--- config.mk ---
export PLATFORM = asap7
export DESIGN_NAME = seq_alu
export DESIGN_NICKNAME = d
export VERILOG_FILES = /design/src/rtl/alu_pkg.sv /design/src/rtl/alu_divider.sv /design/src/rtl/seq_alu.sv
export SDC_FILE = /design/constraint.sdc
export NUM_CORES = 1
export LEC_CHECK = 0
export BUFFER_PORTS_ARGS = -buffer_cell BUFx4_ASAP7_75t_R
export CAP_MARGIN = 20
export CORE_MARGIN = 2.5
export CORE_UTILIZATION = 45
export CORNER = BC
export CTS_BUF_LIST = BUFx8_ASAP7_75t_R BUFx16f_ASAP7_75t_R
export CTS_CLUSTER_DIAMETER = 25
export DETAILED_ROUTE_END_ITERATION = 16
export GPL_TIMING_DRIVEN = 0
export PLACE_DENSITY_LB_ADDON = 0.15
export SYNTH_ARGS = -nofsm -noshare
export SYNTH_HDL_FRONTEND = slang
export SYNTH_SLANG_ARGS = --single-unit
export TNS_END_PERCENT = 5
--- constraint.sdc ---
# times in ps, capacitances in fF
create_clock -name clk -period 942 [get_ports clk]
set_input_delay 0 -clock clk [delete_from_list [all_inputs] [get_ports clk]]
set_output_delay 0 -clock clk [all_outputs]
set_load 1 [all_outputs]
--- src/rtl/alu_pkg.sv ---
// Shared definitions for the sequential ALU: opcode values and FSM state encoding.
package alu_pkg;

   typedef enum logic [2:0] {
      OP_ADD = 3'b000,
      OP_SUB = 3'b001,
      OP_MUL = 3'b010,
      OP_DIV = 3'b011,
      OP_MOD = 3'b100,
      OP_EQ  = 3'b101,
      OP_GT  = 3'b110,
      OP_LT  = 3'b111
   } opcode_e;

   typedef enum logic [1:0] {
      ST_IDLE = 2'b00,
      ST_BUSY = 2'b01,
      ST_DONE = 2'b10
   } state_e;

   // Divide and modulo share the iterative divider and the zero-divisor bypass
   function automatic logic isDivOp(input opcode_e op);
      return (op == OP_DIV) || (op == OP_MOD);
   endfunction

endpackage

--- src/rtl/alu_divider.sv ---
// Restoring divider: one quotient bit per clock, WIDTH iterations after start.
// quotient/remainder show the value after the current iteration, so they are
// final in the cycle that done is high and can be captured on that edge.
module alu_divider #(
   parameter int WIDTH = 8
) (
   input  logic             clk,
   input  logic             reset,
   input  logic             start,
   input  logic [WIDTH-1:0] dividend,
   input  logic [WIDTH-1:0] divisor,
   output logic             done,
   output logic [WIDTH-1:0] quotient,
   output logic [WIDTH-1:0] remainder
);

   localparam int CW = $clog2(WIDTH);

   logic             busy_q, busy_d;
   logic [CW-1:0]    cnt_q, cnt_d;
   logic [WIDTH-1:0] quo_q, quo_d;
   logic [WIDTH-1:0] rem_q, rem_d;
   logic [WIDTH-1:0] dvs_q, dvs_d;
   logic [WIDTH:0]   shifted;
   logic [WIDTH:0]   trial;

   // One restoring step: shift in the next dividend bit, try subtracting the divisor
   always_comb begin
      shifted   = {rem_q, quo_q[WIDTH-1]};
      trial     = shifted - {1'b0, dvs_q};
      quotient  = {quo_q[WIDTH-2:0], ~trial[WIDTH]};
      remainder = trial[WIDTH] ? shifted[WIDTH-1:0] : trial[WIDTH-1:0];
      done      = busy_q && (cnt_q == '0);
      busy_d    = busy_q;
      cnt_d     = cnt_q;
      quo_d     = quo_q;
      rem_d     = rem_q;
      dvs_d     = dvs_q;
      if (start) begin
         busy_d = 1'b1;
         cnt_d  = CW'(WIDTH - 1);
         quo_d  = dividend;
         rem_d  = '0;
         dvs_d  = divisor;
      end else if (busy_q) begin
         quo_d = quotient;
         rem_d = remainder;
         if (cnt_q == '0) begin
            busy_d = 1'b0;
         end else begin
            cnt_d = cnt_q - CW'(1);
         end
      end
   end

   // Iteration state registers; reset abandons any division in flight
   always_ff @(posedge clk) begin
      if (reset) begin
         busy_q <= 1'b0;
         cnt_q  <= '0;
         quo_q  <= '0;
         rem_q  <= '0;
         dvs_q  <= '0;
      end else begin
         busy_q <= busy_d;
         cnt_q  <= cnt_d;
         quo_q  <= quo_d;
         rem_q  <= rem_d;
         dvs_q  <= dvs_d;
      end
   end

endmodule

--- src/rtl/seq_alu.sv ---
// Multi-cycle ALU behind a valid/ready handshake with carry/borrow and status flags.
// Build option ALU_ITER_MUL_EN: multiply runs on a shift-add iterator in BUSY
// instead of a single-cycle product.
module seq_alu
   import alu_pkg::*;
#(
   parameter int WIDTH = 8
) (
   input  logic               clk,
   input  logic               reset,
   input  logic               in_valid,
   output logic               in_ready,
   input  logic [WIDTH-1:0]   a,
   input  logic [WIDTH-1:0]   b,
   input  logic [2:0]         opcode,
   output logic               out_valid,
   input  logic               out_ready,
   output logic [2*WIDTH-1:0] result,
   output logic               flag_zero,
   output logic               flag_dz
);

   state_e               state_q, state_d;
   opcode_e              op_q, op_d;
   logic [2*WIDTH-1:0]   result_q, result_d;
   logic                 zero_q, zero_d;
   logic                 dz_q, dz_d;
   opcode_e              opc;
   logic [WIDTH:0]       sum;
   logic [WIDTH:0]       diff;
   logic [2*WIDTH-1:0]   quick;
   logic [2*WIDTH-1:0]   busyResult;
   logic                 divStart;
   logic                 divDone;
   logic [WIDTH-1:0]     divQuotient;
   logic [WIDTH-1:0]     divRemainder;

   assign in_ready  = (state_q == ST_IDLE);
   assign out_valid = (state_q == ST_DONE);
   assign result    = result_q;
   assign flag_zero = zero_q;
   assign flag_dz   = dz_q;

   alu_divider #(.WIDTH(WIDTH)) uDivider (
      .clk       (clk),
      .reset     (reset),
      .start     (divStart),
      .dividend  (a),
      .divisor   (b),
      .done      (divDone),
      .quotient  (divQuotient),
      .remainder (divRemainder)
   );

`ifdef ALU_ITER_MUL_EN
   localparam int CW = $clog2(WIDTH);

   logic [2*WIDTH-1:0] acc_q, acc_d;
   logic [2*WIDTH-1:0] mcand_q, mcand_d;
   logic [WIDTH-1:0]   mplier_q, mplier_d;
   logic [CW-1:0]      mcnt_q, mcnt_d;
   logic               mulStart;
   logic               mulDone;
   logic [2*WIDTH-1:0] mulProduct;

   // Shift-add multiplier step: add the shifted multiplicand when the low multiplier bit is set
   always_comb begin
      mulProduct = acc_q + (mplier_q[0] ? mcand_q : '0);
      mulDone    = (state_q == ST_BUSY) && (op_q == OP_MUL) && (mcnt_q == '0);
      acc_d      = acc_q;
      mcand_d    = mcand_q;
      mplier_d   = mplier_q;
      mcnt_d     = mcnt_q;
      if (mulStart) begin
         acc_d    = '0;
         mcand_d  = {{WIDTH{1'b0}}, a};
         mplier_d = b;
         mcnt_d   = CW'(WIDTH - 1);
      end else if ((state_q == ST_BUSY) && (op_q == OP_MUL)) begin
         acc_d    = mulProduct;
         mcand_d  = mcand_q << 1;
         mplier_d = mplier_q >> 1;
         if (mcnt_q != '0) begin
            mcnt_d = mcnt_q - CW'(1);
         end
      end
   end

   // Multiplier iteration registers
   always_ff @(posedge clk) begin
      if (reset) begin
         acc_q    <= '0;
         mcand_q  <= '0;
         mplier_q <= '0;
         mcnt_q   <= '0;
      end else begin
         acc_q    <= acc_d;
         mcand_q  <= mcand_d;
         mplier_q <= mplier_d;
         mcnt_q   <= mcnt_d;
      end
   end
`endif

   // Single-cycle results computed straight from the operands at the accept edge
   always_comb begin
      opc  = opcode_e'(opcode);
      sum  = {1'b0, a} + {1'b0, b};
      diff = {1'b0, a} - {1'b0, b};
      quick = '0;
      case (opc)
         OP_ADD:  quick = {{(WIDTH-1){1'b0}}, sum};
         OP_SUB:  quick = {{(WIDTH-1){1'b0}}, diff};
         OP_MUL:  quick = {{WIDTH{1'b0}}, a} * {{WIDTH{1'b0}}, b};
         OP_EQ:   quick = {{(2*WIDTH-1){1'b0}}, (a == b)};
         OP_GT:   quick = {{(2*WIDTH-1){1'b0}}, (a > b)};
         OP_LT:   quick = {{(2*WIDTH-1){1'b0}}, (a < b)};
         default: quick = '0;
      endcase
   end

   // Next-state logic: accept in IDLE, iterate in BUSY, hold the result in DONE until drained
   always_comb begin
      state_d    = state_q;
      op_d       = op_q;
      result_d   = result_q;
      zero_d     = zero_q;
      dz_d       = dz_q;
      divStart   = 1'b0;
      busyResult = (op_q == OP_DIV) ? {{WIDTH{1'b0}}, divQuotient}
                                    : {{WIDTH{1'b0}}, divRemainder};
`ifdef ALU_ITER_MUL_EN
      mulStart   = 1'b0;
`endif
      unique case (state_q)
         ST_IDLE: begin
            if (in_valid) begin
               op_d = opc;
               dz_d = 1'b0;
               if (isDivOp(opc)) begin
                  if (b == '0) begin
                     result_d = '0;
                     zero_d   = 1'b1;
                     dz_d     = 1'b1;
                     state_d  = ST_DONE;
                  end else begin
                     divStart = 1'b1;
                     state_d  = ST_BUSY;
                  end
               end
`ifdef ALU_ITER_MUL_EN
               else if (opc == OP_MUL) begin
                  mulStart = 1'b1;
                  state_d  = ST_BUSY;
               end
`endif
               else begin
                  result_d = quick;
                  zero_d   = (quick == '0);
                  state_d  = ST_DONE;
               end
            end
         end
         ST_BUSY: begin
`ifdef ALU_ITER_MUL_EN
            if (mulDone) begin
               result_d = mulProduct;
               zero_d   = (mulProduct == '0);
               state_d  = ST_DONE;
            end else
`endif
            if (divDone) begin
               result_d = busyResult;
               zero_d   = (busyResult == '0);
               state_d  = ST_DONE;
            end
         end
         ST_DONE: begin
            if (out_ready) begin
               state_d = ST_IDLE;
            end
         end
         default: state_d = ST_IDLE;
      endcase
   end

   // State and result registers; reset abandons any operation and clears the outputs
   always_ff @(posedge clk) begin
      if (reset) begin
         state_q  <= ST_IDLE;
         op_q     <= OP_ADD;
         result_q <= '0;
         zero_q   <= 1'b0;
         dz_q     <= 1'b0;
      end else begin
         state_q  <= state_d;
         op_q     <= op_d;
         result_q <= result_d;
         zero_q   <= zero_d;
         dz_q     <= dz_d;
      end
   end

endmodule

### Yosys cells after proc, flatten, opt, wreduce, memory -nomap -nowiden

Cells that the tools add are included.

| storage, ports and cells | value |
|---|---|
| bits in registers | 51 |
| input port bits | 23 |
| output and inout bits | 20 |
| logic and storage cells | 82 |

| cells by class | value |
|---|---|
| add/subtract/negate cells | 4 |
| $mul | 1 |
| order comparisons | 2 |
| equality and inequality tests | 16 |
| mux-type cells | 33 |
| bitwise gates (word level) | 1 |
| reductions and logical operators | 15 |

Operators with widths:

| cell | number |
|---|---|
| $pmux 16 s6 | 1 |
| $mux 16 | 4 |
| $logic_not 16->1 | 2 |
| $mux 8 | 4 |
| $pmux 16 s2 | 1 |
| $mul 8x8->16 | 1 |
| $mux 1 | 13 |
| $eq 3x3->1 const B | 4 |
| $mux 2 | 5 |
| $add 8x8->9 | 1 |
| $eq 3x2->1 const B | 3 |
| $mux 3 | 3 |
| $sub 8x8->9 | 1 |
| $sub 9x8->9 | 1 |
| $eq 8x8->1 | 1 |
| $gt 8x8->1 | 1 |
| $logic_not 8->1 | 1 |
| $lt 8x8->1 | 1 |
| $logic_not 3->1 | 2 |
| $ne 2x2->1 const B | 3 |
| $pmux 2 s3 | 1 |
| $reduce_and 2->1 | 2 |
| $reduce_and 4->1 | 1 |
| $reduce_bool 2->1 | 2 |
| other kinds (13) | 13 |

### Longest topological paths before layout

Gate-level depths: netlist of the first run.

| logic depth | value |
|---|---|
| depth in word-level cells | 7 |
| gate-level depth with buffers | 21 |
| mapped depth without buffers | 19 |

### Cells and area by module

Synthesis of the first run repeated with hierarchy kept, for this count alone.

| unflattened totals | value |
|---|---|
| cells, all modules | 784 |
| area total of the unflattened synthesis | 90.411 um^2 |

Modules (own cells, without submodules):

| module | instances | cells each | area an instance (um^2) | seq. area each (um^2) |
|---|---|---|---|---|
| seq_alu | 1 | 543 | 61.600 | 6.707 |
| alu_divider | 1 | 241 | 28.810 | 8.165 |

### Worst setup path before layout of the first run

Ideal clock, no wire load.

| timing path | value |
|---|---|
| path type | input port to flip-flop |
| from | input port b[5] |
| to | register result_q[13] (netlist: result[13]) |
| library setup time | 15.1 ps |
| arrival | 468.6 ps |
| required time | 926.9 ps |
| path slack | 458.3 ps |
| cell stages on the path | 19 |
| buffers on the path | 2 |
| cell sequence | BUFx2 -> BUFx2 -> AND2x2 -> FAx1 -> INVx1 -> FAx1 -> INVx1 -> FAx1 -> INVx1 -> FAx1 -> OR2x2 -> OA211x2 -> OA22x2 -> MAJx2 -> OA31x2 -> OR5x1 -> OAI21x1 -> AND2x2 -> OA21x2 |

| on the way | value |
|---|---|
| longest elaborated chain between the ends | 5 |
| elaborated cells on any way between the ends | 8 |
| those cells by class | mul: 1; eq/ne: 1; mux: 4; reduce/logical: 2 |

Ends and longest elaborated chain:

| item | RTL line | RTL |
|---|---|---|
| start, declared | seq_alu.sv:14 | `input logic [WIDTH-1:0] b,` |
| $mul 8x8->16 | seq_alu.sv:114 | `OP_MUL: quick = {{WIDTH{1'b0}}, a} * {{WIDTH{1'b0}}, b};` |
| $pmux 16 s6 | seq_alu.sv:111 | `case (opc)` |
| $mux 16 | seq_alu.sv:140 | `if (isDivOp(opc)) begin` |
| $mux 16 | seq_alu.sv:137 | `if (in_valid) begin` |
| $pmux 16 s2 | seq_alu.sv:135 | `unique case (state_q)` |
| end signal, assigned | seq_alu.sv:198 | `result_q <= result_d;` |
| end, declared | seq_alu.sv:25 | `logic [2*WIDTH-1:0] result_q, result_d;` |

Parallel ways exist; a longest one is shown, timed or not. The select of a mux whose other input is x is not followed.
A chain may end at the register's enable or synchronous reset.

### Worst setup path in the final report of the first run

| timing path | value |
|---|---|
| from | input port b[5] |
| to | register zero_q (netlist: flag_zero) |

| on the way | value |
|---|---|
| longest elaborated chain between the ends | 6 |
| elaborated cells on any way between the ends | 14 |
| those cells by class | add/sub: 2; mul: 1; order compare: 2; eq/ne: 2; mux: 4; reduce/logical: 3 |

Ends and longest elaborated chain:

| item | RTL line | RTL |
|---|---|---|
| $mul 8x8->16, or another cell as far along | seq_alu.sv:114 |  |
| $pmux 16 s6 | seq_alu.sv:111 |  |
| $logic_not 16->1 | seq_alu.sv:159 | `zero_d = (quick == '0);` |
| $mux 1 | seq_alu.sv:140 |  |
| $mux 1 | seq_alu.sv:137 |  |
| $pmux 1 s2 | seq_alu.sv:135 |  |
| end signal, assigned | seq_alu.sv:199 | `zero_q <= zero_d;` |
| end, declared | seq_alu.sv:26 | `logic zero_q, zero_d;` |

Parallel ways exist; a longest one is shown, timed or not. The select of a mux whose other input is x is not followed.

==> results of run 1 <==
final timing paths:
| kind | from | to | slack [ps] | cells after the start |
|---|---|---|---|---|
| worst max register to register | uDivider.dvs_q[0] | flag_zero | 491 | 22 |
| worst min register to register | result[6] | result[6] | 41 | 1 |
| worst min-delay path | in_valid | op_q[1] | 3 | 3 |
| worst max-delay path | b[5] | flag_zero | 396 | 21 |
logic make-up (layout without fill, tap and decap cells):
family / Yosys count / after routing / share of synthesized area, %
adders and majority gates: 67 / 67 / 13.4
DFF: 51 / 51 / 16.5
and+or+nand+nor: 275 / 275 / 28.1
xor gates and xnor gates: 58 / 58 / 10.4
AOI/OAI and AO/OA: 167 / 167 / 21.6
buffers and inverters: 166 / 219 / 9.96
cell type report:
| cell class | instances | area, µm² |
|---|---|---|
| flip-flops and latches | 51 | 14.9 |
| repair buffers | 45 | 4.36 |
| multi-input cells | 567 | 66.2 |
| clock inverters | 3 | 0.292 |
| clock buffers | 5 | 0.875 |
| well taps | 102 | 2.97 |
| fillers | 1092 | 95.6 |
| inverters | 117 | 5.12 |
| plain buffers | 49 | 3.85 |
power by group through the flow:
| stage | Combinational [µW] | Clock, µW | Sequential, µW |
|---|---|---|---|
| detailed placement | 306 | 0 | 97.6 |
| finish | 309 | 57.9 | 94.9 |
| floorplan | 268 | 0 | 97.2 |
| CTS | 308 | 58.5 | 94.9 |
| global placement | 304 | 0 | 97.6 |
| global route | 320 | 60.3 | 95.1 |
registers in the layout, summed over array words and instances, names as in the netlist:
| signal | count |
|---|---|
| state_q | 2 |
| uDivider.quo_q | 8 |
| uDivider.dvs_q | 8 |
| flag_zero | 1 |
| uDivider.cnt_q | 3 |
| uDivider.rem_q | 8 |
| op_q | 3 |
| result | 16 |
| flag_dz | 1 |
| uDivider.busy_q | 1 |
what timing repair did:
item                                    in CTS  in global routing
hold buffers                                 8                  0
resized for setup                            0                  0
endpoints found under the setup margin       0                  0
endpoints found under the hold margin        8                  0
setup buffers                                0                  0
stage by stage:
stage / instance area, µm² / total power, µW / hold WS [ps]
finish: 98.5 / 461 / 3.09
detailed placement: 96.8 / 404 / 15.5
global placement: 96.8 / 402 / 14.9
CTS: 98.5 / 461 / 1.23
global route: 98.5 / 475 / 2.88
floorplan: 90.0 / 365 / -3.32
cell usage in the layout (no fill, tap or decap), types with 27 or more instances in the layout:
cell type / synthesis / routed
FAx1_ASAP7_75t_R: 45 / 45
AO21x1_ASAP7_75t_R: 49 / 49
OA211x2_ASAP7_75t_R: 43 / 43
XNOR2x2_ASAP7_75t_R: 45 / 45
AND3x1_ASAP7_75t_R: 27 / 27
BUFx2_ASAP7_75t_R: 44 / 52
NAND2x1_ASAP7_75t_R: 42 / 42
INVx1_ASAP7_75t_R: 117 / 117
BUFx4_ASAP7_75t_R: 0 / 37
DFFHQNx1_ASAP7_75t_R: 51 / 51
AND2x2_ASAP7_75t_R: 108 / 108
layer usage:
metal	vias to the layer above	share of wire [%]	track usage (%)
M1	2635	-	-
M2	3966	40	16.8
M3	416	49	14.2
M4	28	8.8	1.22
M5	0	1.8	1.28
M6	0	0	0
M7	-	0	0
worst min-delay path, stage by stage:
cell,delay [ps]
BUFx4_ASAP7_75t_R,18
NAND2x1_ASAP7_75t_R,11
OA211x2_ASAP7_75t_R,23
==> flow_results.xml, run 1 <==
<?xml version="1.0" encoding="UTF-8"?>
<metrics>
  <group name="synth">
    <metric name="largest_cells_by_area_after_synthesis" unit="">DFFHQNx1_ASAP7_75t_R 17%, AND2x2_ASAP7_75t_R 10%, FAx1_ASAP7_75t_R 10%</metric>
    <metric name="async_flop_share" unit="%">0</metric>
    <metric name="syn_avg_cell_area" unit="µm²">0.115</metric>
    <metric name="netlist.top_cell.by_area" unit="">DFFHQNx1_ASAP7_75t_R</metric>
    <metric name="netlist_area" unit="µm²">90.0</metric>
    <metric name="synth.cells.most_frequent" unit="">117 x INVx1_ASAP7_75t_R, 108 x AND2x2_ASAP7_75t_R, 51 x DFFHQNx1_ASAP7_75t_R</metric>
    <metric name="postSynthRegisterBits" unit="">51</metric>
    <metric name="ys.flop_type" unit="">DFFHQNx1_ASAP7_75t_R</metric>
    <metric name="netlist-cell-type-count" unit="">41</metric>
    <metric name="synth-seq-area-share" unit="%">16.5</metric>
    <metric name="area_fraction_of_the_dominant_cell_type_after_synthesis" unit="%">16.5</metric>
    <metric name="synthesis.nets" unit="">852</metric>
    <metric name="synth_cells" unit="">784</metric>
    <metric name="yosysWarningCount" unit="">1</metric>
    <metric name="yosys.cell_count.top_type" unit="">INVx1_ASAP7_75t_R</metric>
  </group>
  <group name="power">
    <metric name="power_per_cell_area" unit="nW/µm²">4680</metric>
    <metric name="comb_power_share" unit="%">66.9</metric>
    <metric name="pwr-share-seq" unit="%">20.6</metric>
    <metric name="power.switching_fraction" unit="%">39.9</metric>
    <metric name="worst_ir_drop_vdd" unit="mV">1.62</metric>
    <metric name="total_switching_power" unit="µW">184</metric>
    <metric name="cell_internal_pwr" unit="µW">277</metric>
    <metric name="p_leak" unit="µW">0.0710</metric>
    <metric name="share_clk_of_total_power" unit="%">12.6</metric>
  </group>
  <group name="critical_path">
    <metric name="critPathMaxStageDelay" unit="ps">92</metric>
    <metric name="timing.critical_path.buf_inv" unit="">7</metric>
    <metric name="kind_of_cell_adding_the_most_delay_to_the_critical_path" unit="">adder cells</metric>
    <metric name="critical_path_arrival" unit="ps">577</metric>
    <metric name="path_max_fanout" unit="">10</metric>
    <metric name="timing_worst_setup_path_type" unit="">in -&gt; reg</metric>
    <metric name="setup.worst_path.start_class" unit="">input pin</metric>
    <metric name="ordered_list_of_cells_on_the_worst_path" unit="">BUFx4, BUFx2, BUFx2, AND2x2, FAx1, INVx1, FAx1, INVx1, FAx1, INVx1, FAx1, OR2x2, MAJx2, OR2x2, OA211x2, XNOR2x2, XNOR2x2, AND2x2, OR4x1, AOI221x1, BUFx2</metric>
    <metric name="timing.critical_path.to_type" unit="">register</metric>
    <metric name="path_common_cell" unit="">FAx1_ASAP7_75t_R</metric>
    <metric name="critical-path-slowest-cell" unit="">FAx1_ASAP7_75t_R</metric>
    <metric name="cp_data_required_time" unit="ps">973</metric>
  </group>
  <group name="detailed_routing">
    <metric name="viasPerCell" unit="">7.50</metric>
    <metric name="routed-wl-m3" unit="mm">1.05</metric>
    <metric name="m2Wirelength" unit="µm">868</metric>
    <metric name="routedWlPerCell" unit="µm">2.29</metric>
    <metric name="m4WireLength" unit="µm">189</metric>
    <metric name="drt-total-wl" unit="mm">2.15</metric>
    <metric name="first_pass_iters" unit="">4</metric>
    <metric name="drc" unit="">0</metric>
    <metric name="detailroute.via_count" unit="">7045</metric>
    <metric name="drt_first_iter_violations" unit="">167</metric>
    <metric name="ant_nets" unit="">0</metric>
  </group>
  <group name="clock_tree">
    <metric name="cts_buffers" unit="">5</metric>
    <metric name="cts_tree" unit="">done</metric>
    <metric name="cts-root-buf" unit="">BUFx8_ASAP7_75t_R</metric>
    <metric name="insertion_delay" unit="ps">39</metric>
    <metric name="cts.sink_count" unit="">51</metric>
    <metric name="cts.path.max_buffers" unit="">2</metric>
    <metric name="clock_pin_slew_on_the_worst_setup_and_hold_paths" unit="ps">15</metric>
    <metric name="cts_htree_levels" unit="">2</metric>
  </group>
  <group name="sta">
    <metric name="rsz0062_at_grt" unit="">no</metric>
    <metric name="drv_slew" unit="">0</metric>
    <metric name="finalCritPeriodShare" unit="%">58.0</metric>
    <metric name="final.setup.worst_slack" unit="ps">396</metric>
    <metric name="timing.final.hold_violations" unit="">0</metric>
    <metric name="max_freq" unit="GHz">1.83</metric>
    <metric name="setup_total_negative_slack" unit="ps">0</metric>
    <metric name="relSlewSlack" unit="%">59.9</metric>
    <metric name="fin_crit" unit="ps">546</metric>
    <metric name="setup_violations" unit="">0</metric>
    <metric name="clock-skew-final" unit="ps">3.06</metric>
    <metric name="worst_pin_slew" unit="ps">128</metric>
  </group>
  <group name="global_route">
    <metric name="grt_max_degree" unit="">18</metric>
    <metric name="overflow" unit="">0</metric>
    <metric name="global_route_wire_length_before_repair" unit="mm">3.35</metric>
    <metric name="grt_pass1_vias" unit="">6547</metric>
    <metric name="groute.usage.overall" unit="%">6.96</metric>
  </group>
  <group name="cells_and_area">
    <metric name="fin_util" unit="%">50.8</metric>
    <metric name="area_growth" unit="%">9.44</metric>
    <metric name="num_antenna_cells" unit="">0</metric>
    <metric name="layout.cells.non_filler" unit="">939</metric>
    <metric name="drive_above_1_share" unit="%">44.2</metric>
    <metric name="layout.nets" unit="">904</metric>
  </group>
  <group name="die">
    <metric name="floorplan.rows" unit="">51</metric>
    <metric name="floorplan.core_area" unit="µm²">194</metric>
    <metric name="fp.dieArea" unit="µm²">366</metric>
    <metric name="pin_count" unit="">43</metric>
    <metric name="fp.dieW" unit="µm">19.1</metric>
    <metric name="die_height" unit="µm">19.1</metric>
    <metric name="initial_core_util" unit="%">46.4</metric>
  </group>
  <group name="hold_path">
    <metric name="worstHoldPathType" unit="">in -&gt; reg</metric>
  </group>
  <group name="placed_design">
    <metric name="placed_instance_count" unit="">923</metric>
    <metric name="dp_worst_setup_slack" unit="ps">367</metric>
    <metric name="dp.final_hpwl" unit="mm">1.75</metric>
    <metric name="globalplace.congestion" unit="">0.596</metric>
    <metric name="place.port_buffers" unit="">37</metric>
  </group>
  <group name="run_status">
    <metric name="status" unit="">finished clean</metric>
  </group>
  <group name="run">
    <metric name="cap_violations" unit="">0</metric>
  </group>
</metrics>
No activity file was read; power rests on OpenSTA's default activity.
==> inputs of run 2 (changes only) <==
- clock period: 942 -> 489 ps (I/O delays scaled with it)
==> run 2 against run 1 <==
Net effect: sequential power rose by 93%; worst hold slack better by 0.31 ps; clock-buffer cell count unchanged; die area is the same; clock power is 93% higher; global-route usage is essentially flat; final area up 0.86%; critical endpoint unchanged; largest cell class unchanged.
==> flow_results.xml, run 2 (same netlist as run 1, synthesis figures left out) <==
<?xml version="1.0" encoding="UTF-8"?>
<metrics>
  <group name="run_status">
    <metric name="status" unit="">finished clean</metric>
  </group>
  <group name="cells_and_area">
    <metric name="area_growth" unit="%">10.4</metric>
    <metric name="design_area" unit="µm²">99.3</metric>
    <metric name="drive_above_1_share" unit="%">44.8</metric>
    <metric name="num_antenna_cells" unit="">0</metric>
    <metric name="mostFrequentLayoutCells" unit="">117 x INVx1_ASAP7_75t_R, 108 x AND2x2_ASAP7_75t_R, 52 x BUFx2_ASAP7_75t_R</metric>
    <metric name="final_common_cell" unit="">INVx1_ASAP7_75t_R</metric>
    <metric name="layout.nets" unit="">913</metric>
    <metric name="largest_register_ffs" unit="">16</metric>
  </group>
  <group name="critical_path">
    <metric name="cp_data_required_time" unit="ps">516</metric>
    <metric name="critical_path_arrival" unit="ps">504</metric>
    <metric name="setup.worst_path.start_class" unit="">input pin</metric>
    <metric name="timing_worst_setup_path_type" unit="">in -&gt; reg</metric>
    <metric name="path_max_fanout" unit="">10</metric>
    <metric name="timing.critical_path.to_type" unit="">register</metric>
  </group>
  <group name="detailed_routing">
    <metric name="drt-total-wl" unit="mm">2.14</metric>
    <metric name="first_pass_iters" unit="">4</metric>
    <metric name="drt_first_iter_violations" unit="">178</metric>
    <metric name="routedWlPerCell" unit="µm">2.26</metric>
    <metric name="drc" unit="">0</metric>
    <metric name="viasPerCell" unit="">7.44</metric>
    <metric name="detailroute.via_count" unit="">7049</metric>
    <metric name="ant_nets" unit="">0</metric>
  </group>
  <group name="clock_tree">
    <metric name="cts_htree_levels" unit="">2</metric>
    <metric name="cts.sink_count" unit="">51</metric>
    <metric name="cts-root-buf" unit="">BUFx8_ASAP7_75t_R</metric>
    <metric name="cts_resized" unit="">0</metric>
    <metric name="cts.path.max_buffers" unit="">2</metric>
    <metric name="cts_tree" unit="">done</metric>
    <metric name="insertion_delay" unit="ps">40</metric>
    <metric name="cts_buffers" unit="">5</metric>
    <metric name="clock_pin_slew_on_the_worst_setup_and_hold_paths" unit="ps">15</metric>
  </group>
  <group name="global_route">
    <metric name="groute.usage.overall" unit="%">6.96</metric>
    <metric name="grt_pass1_vias" unit="">6558</metric>
    <metric name="grt_max_degree" unit="">18</metric>
    <metric name="global_route_wire_length_before_repair" unit="mm">3.35</metric>
    <metric name="overflow" unit="">0</metric>
  </group>
  <group name="sta">
    <metric name="final.setup.worst_slack" unit="ps">12.1</metric>
    <metric name="drv_slew" unit="">0</metric>
    <metric name="clock-skew-final" unit="ps">3.04</metric>
    <metric name="finalCritPeriodShare" unit="%">97.5</metric>
    <metric name="worst_pin_slew" unit="ps">86.9</metric>
    <metric name="fin_crit" unit="ps">477</metric>
    <metric name="setup_total_negative_slack" unit="ps">0</metric>
    <metric name="setup_violations" unit="">0</metric>
    <metric name="rsz0062_at_grt" unit="">no</metric>
    <metric name="max_freq" unit="GHz">2.10</metric>
    <metric name="timing.final.hold_violations" unit="">0</metric>
    <metric name="relSlewSlack" unit="%">72.8</metric>
  </group>
  <group name="die">
    <metric name="pin_count" unit="">43</metric>
    <metric name="floorplan.core_area" unit="µm²">194</metric>
    <metric name="fp.dieArea" unit="µm²">366</metric>
    <metric name="initial_core_util" unit="%">46.4</metric>
    <metric name="floorplan.rows" unit="">51</metric>
    <metric name="die_height" unit="µm">19.1</metric>
    <metric name="fp.dieW" unit="µm">19.1</metric>
  </group>
  <group name="placed_design">
    <metric name="globalplace.congestion" unit="">0.596</metric>
    <metric name="place.port_buffers" unit="">37</metric>
    <metric name="dp.final_hpwl" unit="mm">1.75</metric>
    <metric name="placement.cell_area" unit="µm²">96.8</metric>
    <metric name="dp_worst_setup_slack" unit="ps">-86.0</metric>
  </group>
  <group name="power">
    <metric name="p_leak" unit="µW">0.0719</metric>
    <metric name="power_per_cell_area" unit="nW/µm²">9170</metric>
    <metric name="power" unit="µW">911</metric>
    <metric name="worst_ir_drop_vdd" unit="mV">3.25</metric>
  </group>
  <group name="run">
    <metric name="cap_violations" unit="">0</metric>
  </group>
  <group name="hold_path">
    <metric name="worstHoldPathType" unit="">in -&gt; reg</metric>
  </group>
</metrics>
[run 2: final cells by class]
| type | instances | area [µm²] |
|---|---|---|
| plain buffers | 49 | 3.85 |
| inverters | 117 | 5.12 |
| flip-flops and latches | 51 | 14.9 |
| multi-input cells | 567 | 66.2 |
| clock buffers | 5 | 0.875 |
| repair buffers | 54 | 5.21 |
| clock inverters | 3 | 0.292 |
| well taps | 102 | 2.97 |
| fillers | 1085 | 94.7 |
[run 2: worst max-delay path: stages]
cell                  delay [ps]
BUFx4_ASAP7_75t_R             20
BUFx2_ASAP7_75t_R             27
AND2x2_ASAP7_75t_R            22
AND3x1_ASAP7_75t_R            23
FAx1_ASAP7_75t_R              43
XNOR2x2_ASAP7_75t_R           32
FAx1_ASAP7_75t_R              36
INVx1_ASAP7_75t_R             14
FAx1_ASAP7_75t_R              21
MAJx2_ASAP7_75t_R             32
INVx1_ASAP7_75t_R             12
FAx1_ASAP7_75t_R              21
MAJx2_ASAP7_75t_R             29
OAI21x1_ASAP7_75t_R           11
XNOR2x2_ASAP7_75t_R           23
NOR2x1_ASAP7_75t_R            11
OR4x1_ASAP7_75t_R             26
OR4x1_ASAP7_75t_R             26
OR5x1_ASAP7_75t_R             31
OR4x1_ASAP7_75t_R             29
AOI221x1_ASAP7_75t_R          11
[run 2: per-stage QoR]
stage          cells  util [%]  hold WS (ps)
6_report         948      51.2          3.40
2_1_floorplan    784         -         -3.32
3_3_place_gp     923      49.9          14.9
4_1_cts          942      50.9          1.23
3_5_place_dp     923      49.9          15.5
5_1_grt          948      51.2          2.88
[run 2: path summary, 6_finish.rpt]
kind                          start         to  slack, ps  cells after the start
setup / recovery               b[2]  flag_zero         12                     21
hold / removal            opcode[2]    op_q[2]          3                      3
setup reg to reg  uDivider.dvs_q[0]  flag_zero         51                     21
hold reg to reg           result[6]  result[6]         41                      1
[run 2: repair_timing]
| action | 4_1_cts | 5_1_grt |
|---|---|---|
| hold endpoints to repair | 8 | 0 |
| endpoints found under the setup margin | 5 | 3 |
| pin swaps | 1 | 4 |
| setup buffers | 3 | 6 |
| hold buffers | 8 | 0 |
| cloned | 0 | 0 |
[run 2: power by group]
part	leakage [µW]	internal (µW)	switching, µW	total [µW]
Combinational	0.0625	325	291	617
Clock	0.000989	51.2	60.5	112
Sequential	0.00834	176	6.86	183
Total	0.0719	552	359	911
[run 2: metal layers]
metal	track usage [%]	vias up	part of all wire (%)	routed length (µm)
M5	1.28	0	2.1	46
M1	-	2652	-	-
M2	16.8	3952	41	871
M4	1.22	34	8.4	179
M3	14.2	411	49	1050
M7	0	-	0	0
M6	0	0	0	0
==> inputs of run 3 (changes only) <==
- ABC_AREA: not set -> 1
- CELL_PAD_IN_SITES_DETAIL_PLACEMENT: not set -> 0
- CELL_PAD_IN_SITES_GLOBAL_PLACEMENT: not set -> 1
- CORE_UTILIZATION: 45 -> 44
==> run 3 against run 2 <==
Net effect: setup slack improved by 47 ps; sequential share of layout area rose by 0.81 points; clock skew grew 0.14 ps; cell count is 2.3% lower; via count decreased by 12%; combinational power fell by 11%.
==> flow_results.xml, run 3 <==
<?xml version="1.0" encoding="UTF-8"?>
<metrics>
  <group name="power">
    <metric name="worst_ir_drop_vdd" unit="mV">2.61</metric>
    <metric name="power_per_cell_area" unit="nW/µm²">8940</metric>
    <metric name="total_switching_power" unit="µW">377</metric>
    <metric name="comb_power_share" unit="%">65.1</metric>
    <metric name="cell_internal_pwr" unit="µW">466</metric>
    <metric name="p_leak" unit="µW">0.0639</metric>
    <metric name="pwr-share-seq" unit="%">22.0</metric>
    <metric name="share_clk_of_total_power" unit="%">12.9</metric>
    <metric name="power.switching_fraction" unit="%">44.7</metric>
  </group>
  <group name="critical_path">
    <metric name="critical-path-slowest-cell" unit="">DFFHQNx1_ASAP7_75t_R</metric>
    <metric name="path_max_fanout" unit="">10</metric>
    <metric name="r2r_start" unit="">uDivider.quo_q[7]</metric>
    <metric name="critical_path_arrival" unit="ps">460</metric>
    <metric name="critPathMaxStageDelay" unit="ps">42</metric>
    <metric name="regToRegSetupSlack" unit="ps">59</metric>
    <metric name="timing.critical_path.to_type" unit="">register</metric>
    <metric name="timing_worst_setup_path_type" unit="">reg -&gt; reg</metric>
    <metric name="ordered_list_of_cells_on_the_worst_path" unit="">INVx1, NOR2x1, FAx1, INVx1, FAx1, INVx1, FAx1, INVx1, FAx1, INVx1, FAx1, OA21x2, AO21x1, XNOR2x2, BUFx2, NOR2x1, AO21x1, AO21x1, NOR3x1, AOI21x1, AOI21x1</metric>
    <metric name="ff2ff_path_depth" unit="">21</metric>
    <metric name="cp_data_required_time" unit="ps">520</metric>
    <metric name="reg_to_reg_critical_path_endpoint" unit="">flag_zero</metric>
    <metric name="setup.worst_path.start_class" unit="">register</metric>
  </group>
  <group name="synth">
    <metric name="synth.cells.most_frequent" unit="">143 x INVx1_ASAP7_75t_R, 83 x AND2x2_ASAP7_75t_R, 70 x NAND2x1_ASAP7_75t_R</metric>
    <metric name="synth_cells" unit="">770</metric>
    <metric name="ys.flop_type" unit="">DFFHQNx1_ASAP7_75t_R</metric>
    <metric name="netlist-cell-type-count" unit="">32</metric>
    <metric name="postSynthRegisterBits" unit="">51</metric>
    <metric name="netlist_area" unit="µm²">85.4</metric>
    <metric name="netlist.top_cell.by_area" unit="">DFFHQNx1_ASAP7_75t_R</metric>
    <metric name="synthesis.nets" unit="">838</metric>
    <metric name="yosysWarningCount" unit="">1</metric>
    <metric name="async_flop_share" unit="%">0</metric>
    <metric name="largest_cells_by_area_after_synthesis" unit="">DFFHQNx1_ASAP7_75t_R 17%, FAx1_ASAP7_75t_R 11%, AND2x2_ASAP7_75t_R 8.5%</metric>
    <metric name="yosys.cell_count.top_type" unit="">INVx1_ASAP7_75t_R</metric>
    <metric name="area_fraction_of_the_dominant_cell_type_after_synthesis" unit="%">17.4</metric>
    <metric name="syn_avg_cell_area" unit="µm²">0.111</metric>
    <metric name="synth-seq-area-share" unit="%">17.4</metric>
  </group>
  <group name="global_route">
    <metric name="global_route_wire_length_before_repair" unit="mm">3.10</metric>
    <metric name="grt_max_degree" unit="">17</metric>
    <metric name="grt_pass1_vias" unit="">6001</metric>
    <metric name="overflow" unit="">0</metric>
    <metric name="groute.usage.overall" unit="%">6.56</metric>
  </group>
  <group name="detailed_routing">
    <metric name="m2Wirelength" unit="µm">830</metric>
    <metric name="drc" unit="">0</metric>
    <metric name="ant_nets" unit="">0</metric>
    <metric name="m4WireLength" unit="µm">121</metric>
    <metric name="drt-total-wl" unit="mm">1.91</metric>
    <metric name="drt_first_iter_violations" unit="">91</metric>
    <metric name="detailroute.via_count" unit="">6221</metric>
    <metric name="first_pass_iters" unit="">2</metric>
    <metric name="viasPerCell" unit="">6.72</metric>
    <metric name="routed-wl-m3" unit="µm">917</metric>
    <metric name="routedWlPerCell" unit="µm">2.06</metric>
  </group>
  <group name="cells_and_area">
    <metric name="drive_above_1_share" unit="%">34.3</metric>
    <metric name="largest_register_ffs" unit="">16</metric>
    <metric name="final_common_cell" unit="">INVx1_ASAP7_75t_R</metric>
    <metric name="fin_util" unit="%">50.3</metric>
    <metric name="nFillCells" unit="">1075</metric>
    <metric name="layout.nets" unit="">893</metric>
    <metric name="regArea" unit="µm²">14.9</metric>
    <metric name="num_antenna_cells" unit="">0</metric>
    <metric name="multiInputGateArea" unit="µm²">61.8</metric>
    <metric name="area_growth" unit="%">10.4</metric>
    <metric name="mostFrequentLayoutCells" unit="">144 x INVx1_ASAP7_75t_R, 83 x AND2x2_ASAP7_75t_R, 70 x NAND2x1_ASAP7_75t_R</metric>
    <metric name="design_area" unit="µm²">94.3</metric>
  </group>
  <group name="hold_path">
    <metric name="worstHoldPathType" unit="">in -&gt; reg</metric>
    <metric name="hold_path_startpoint" unit="">a[0]</metric>
    <metric name="worst_hold_path.endpoint" unit="">uDivider.quo_q[0]</metric>
    <metric name="hold_depth" unit="">4</metric>
  </group>
  <group name="sta">
    <metric name="timing.final.hold_violations" unit="">0</metric>
    <metric name="max_freq" unit="GHz">2.33</metric>
    <metric name="finalCritPeriodShare" unit="%">87.8</metric>
    <metric name="relSlewSlack" unit="%">79.0</metric>
    <metric name="fin_crit" unit="ps">430</metric>
    <metric name="setup_total_negative_slack" unit="ps">0</metric>
    <metric name="clock-skew-final" unit="ps">3.18</metric>
    <metric name="rsz0062_at_grt" unit="">no</metric>
    <metric name="setup_violations" unit="">0</metric>
    <metric name="drv_slew" unit="">0</metric>
    <metric name="worst_pin_slew" unit="ps">67.2</metric>
    <metric name="worst_hold_slack" unit="ps">7.79</metric>
  </group>
  <group name="clock_tree">
    <metric name="cts_resized" unit="">0</metric>
    <metric name="cts.repair_timing.setup_buffer_count" unit="">0</metric>
    <metric name="cts.sink_count" unit="">51</metric>
    <metric name="cts_htree_levels" unit="">2</metric>
    <metric name="cts_tree" unit="">done</metric>
    <metric name="cts-root-buf" unit="">BUFx8_ASAP7_75t_R</metric>
    <metric name="clock_pin_slew_on_the_worst_setup_and_hold_paths" unit="ps">16</metric>
    <metric name="cts_hold_repair.buffers" unit="">9</metric>
    <metric name="insertion_delay" unit="ps">40</metric>
    <metric name="cts.path.max_buffers" unit="">2</metric>
    <metric name="cts_buffers" unit="">5</metric>
  </group>
  <group name="die">
    <metric name="die_height" unit="µm">18.9</metric>
    <metric name="fp.dieW" unit="µm">18.9</metric>
    <metric name="fp.dieArea" unit="µm²">358</metric>
    <metric name="floorplan.rows" unit="">50</metric>
    <metric name="pin_count" unit="">43</metric>
    <metric name="floorplan.core_area" unit="µm²">187</metric>
    <metric name="initial_core_util" unit="%">45.6</metric>
  </group>
  <group name="placed_design">
    <metric name="placement.cell_area" unit="µm²">92.3</metric>
    <metric name="dp.final_hpwl" unit="mm">1.60</metric>
    <metric name="globalplace.congestion" unit="">0.575</metric>
    <metric name="place.port_buffers" unit="">39</metric>
  </group>
  <group name="run_status">
    <metric name="status" unit="">finished clean</metric>
  </group>
  <group name="run">
    <metric name="cap_violations" unit="">0</metric>
  </group>
</metrics>
-- run 3: cell count changes after synthesis, sizes merged, moves of 27 or more --
cell and delta:
AND2 -27, AOI21 +40, INV +28, NAND2 +32
NOR2 +37, OA211 -31, XNOR2 -39
-- run 3: cell families (layout without fill, tap and decap cells) --
| logic type | after synthesis | after routing | synth area share (%) |
|---|---|---|---|
| fa+ha+maj | 51 | 51 | 11.7 |
| simple gates | 250 | 250 | 26.9 |
| compound gates | 201 | 201 | 26.1 |
| buf+inv | 176 | 232 | 10.2 |
| flops | 51 | 51 | 17.4 |
| xor+xnor | 41 | 41 | 7.70 |
-- run 3: area by class of cell --
cell class                 count  share of cell area, %
multi-input combinational    543                   65.6
sequential                    51                   15.8
clock inverter                 3                  0.464
timing repair buffer          48                   4.92
clock buffer                   5                  0.928
inverter                     145                   6.76
tap                          100                   3.09
buffer                        31                   2.47
-- run 3: stage by stage --
| step | worst slack (ps) | total power [µW] | instances |
|---|---|---|---|
| 3_3_place_gp | 22.2 | 735 | 909 |
| 4_1_cts | 62.6 | 847 | 926 |
| 6_report | 59.4 | 842 | 926 |
| 2_1_floorplan | 74.4 | 672 | 770 |
| 5_1_grt | 37.9 | 876 | 926 |
| 3_5_place_dp | 17.2 | 740 | 909 |
-- run 3: how the worst max path moves through the flow --
stage | startpoint | endpoint | slack (ps) | cells after the start
finish | uDivider.quo_q[7] | flag_zero | 59 | 21
global route | b[3] | flag_zero | 38 | 24
CTS | uDivider.quo_q[7] | flag_zero | 63 | 21
detailed placement | b[3] | flag_zero | 17 | 24
global placement | b[3] | flag_zero | 22 | 24
floorplan | b[7] | flag_zero | 74 | 23
-- run 3: power groups by stage --
| stage | Sequential, µW | Clock [µW] | Combinational [µW] |
|---|---|---|---|
| after floorplan | 189 | 0 | 483 |
| after global placement | 190 | 0 | 545 |
| after detailed placement | 190 | 0 | 549 |
| after CTS | 185 | 110 | 551 |
| after global routing | 185 | 114 | 576 |
| final | 185 | 109 | 549 |
-- run 3: metal layers --
metal	track usage (%)	part of all wire, %
M5	1.26	1.9
M7	0	0
M2	16.0	44
M6	0	0
M4	1.25	6.3
M3	13.0	48
-- run 3: critical path: cells and delay by family (launching register included) --
family,cells,cell delay [ps]
adders and majority gates,5,104
AOI/OAI and AO/OA,6,101
buffers and inverters,6,100
DFF,1,42
and+or+nand+nor,3,35
xor gates and xnor gates,1,32
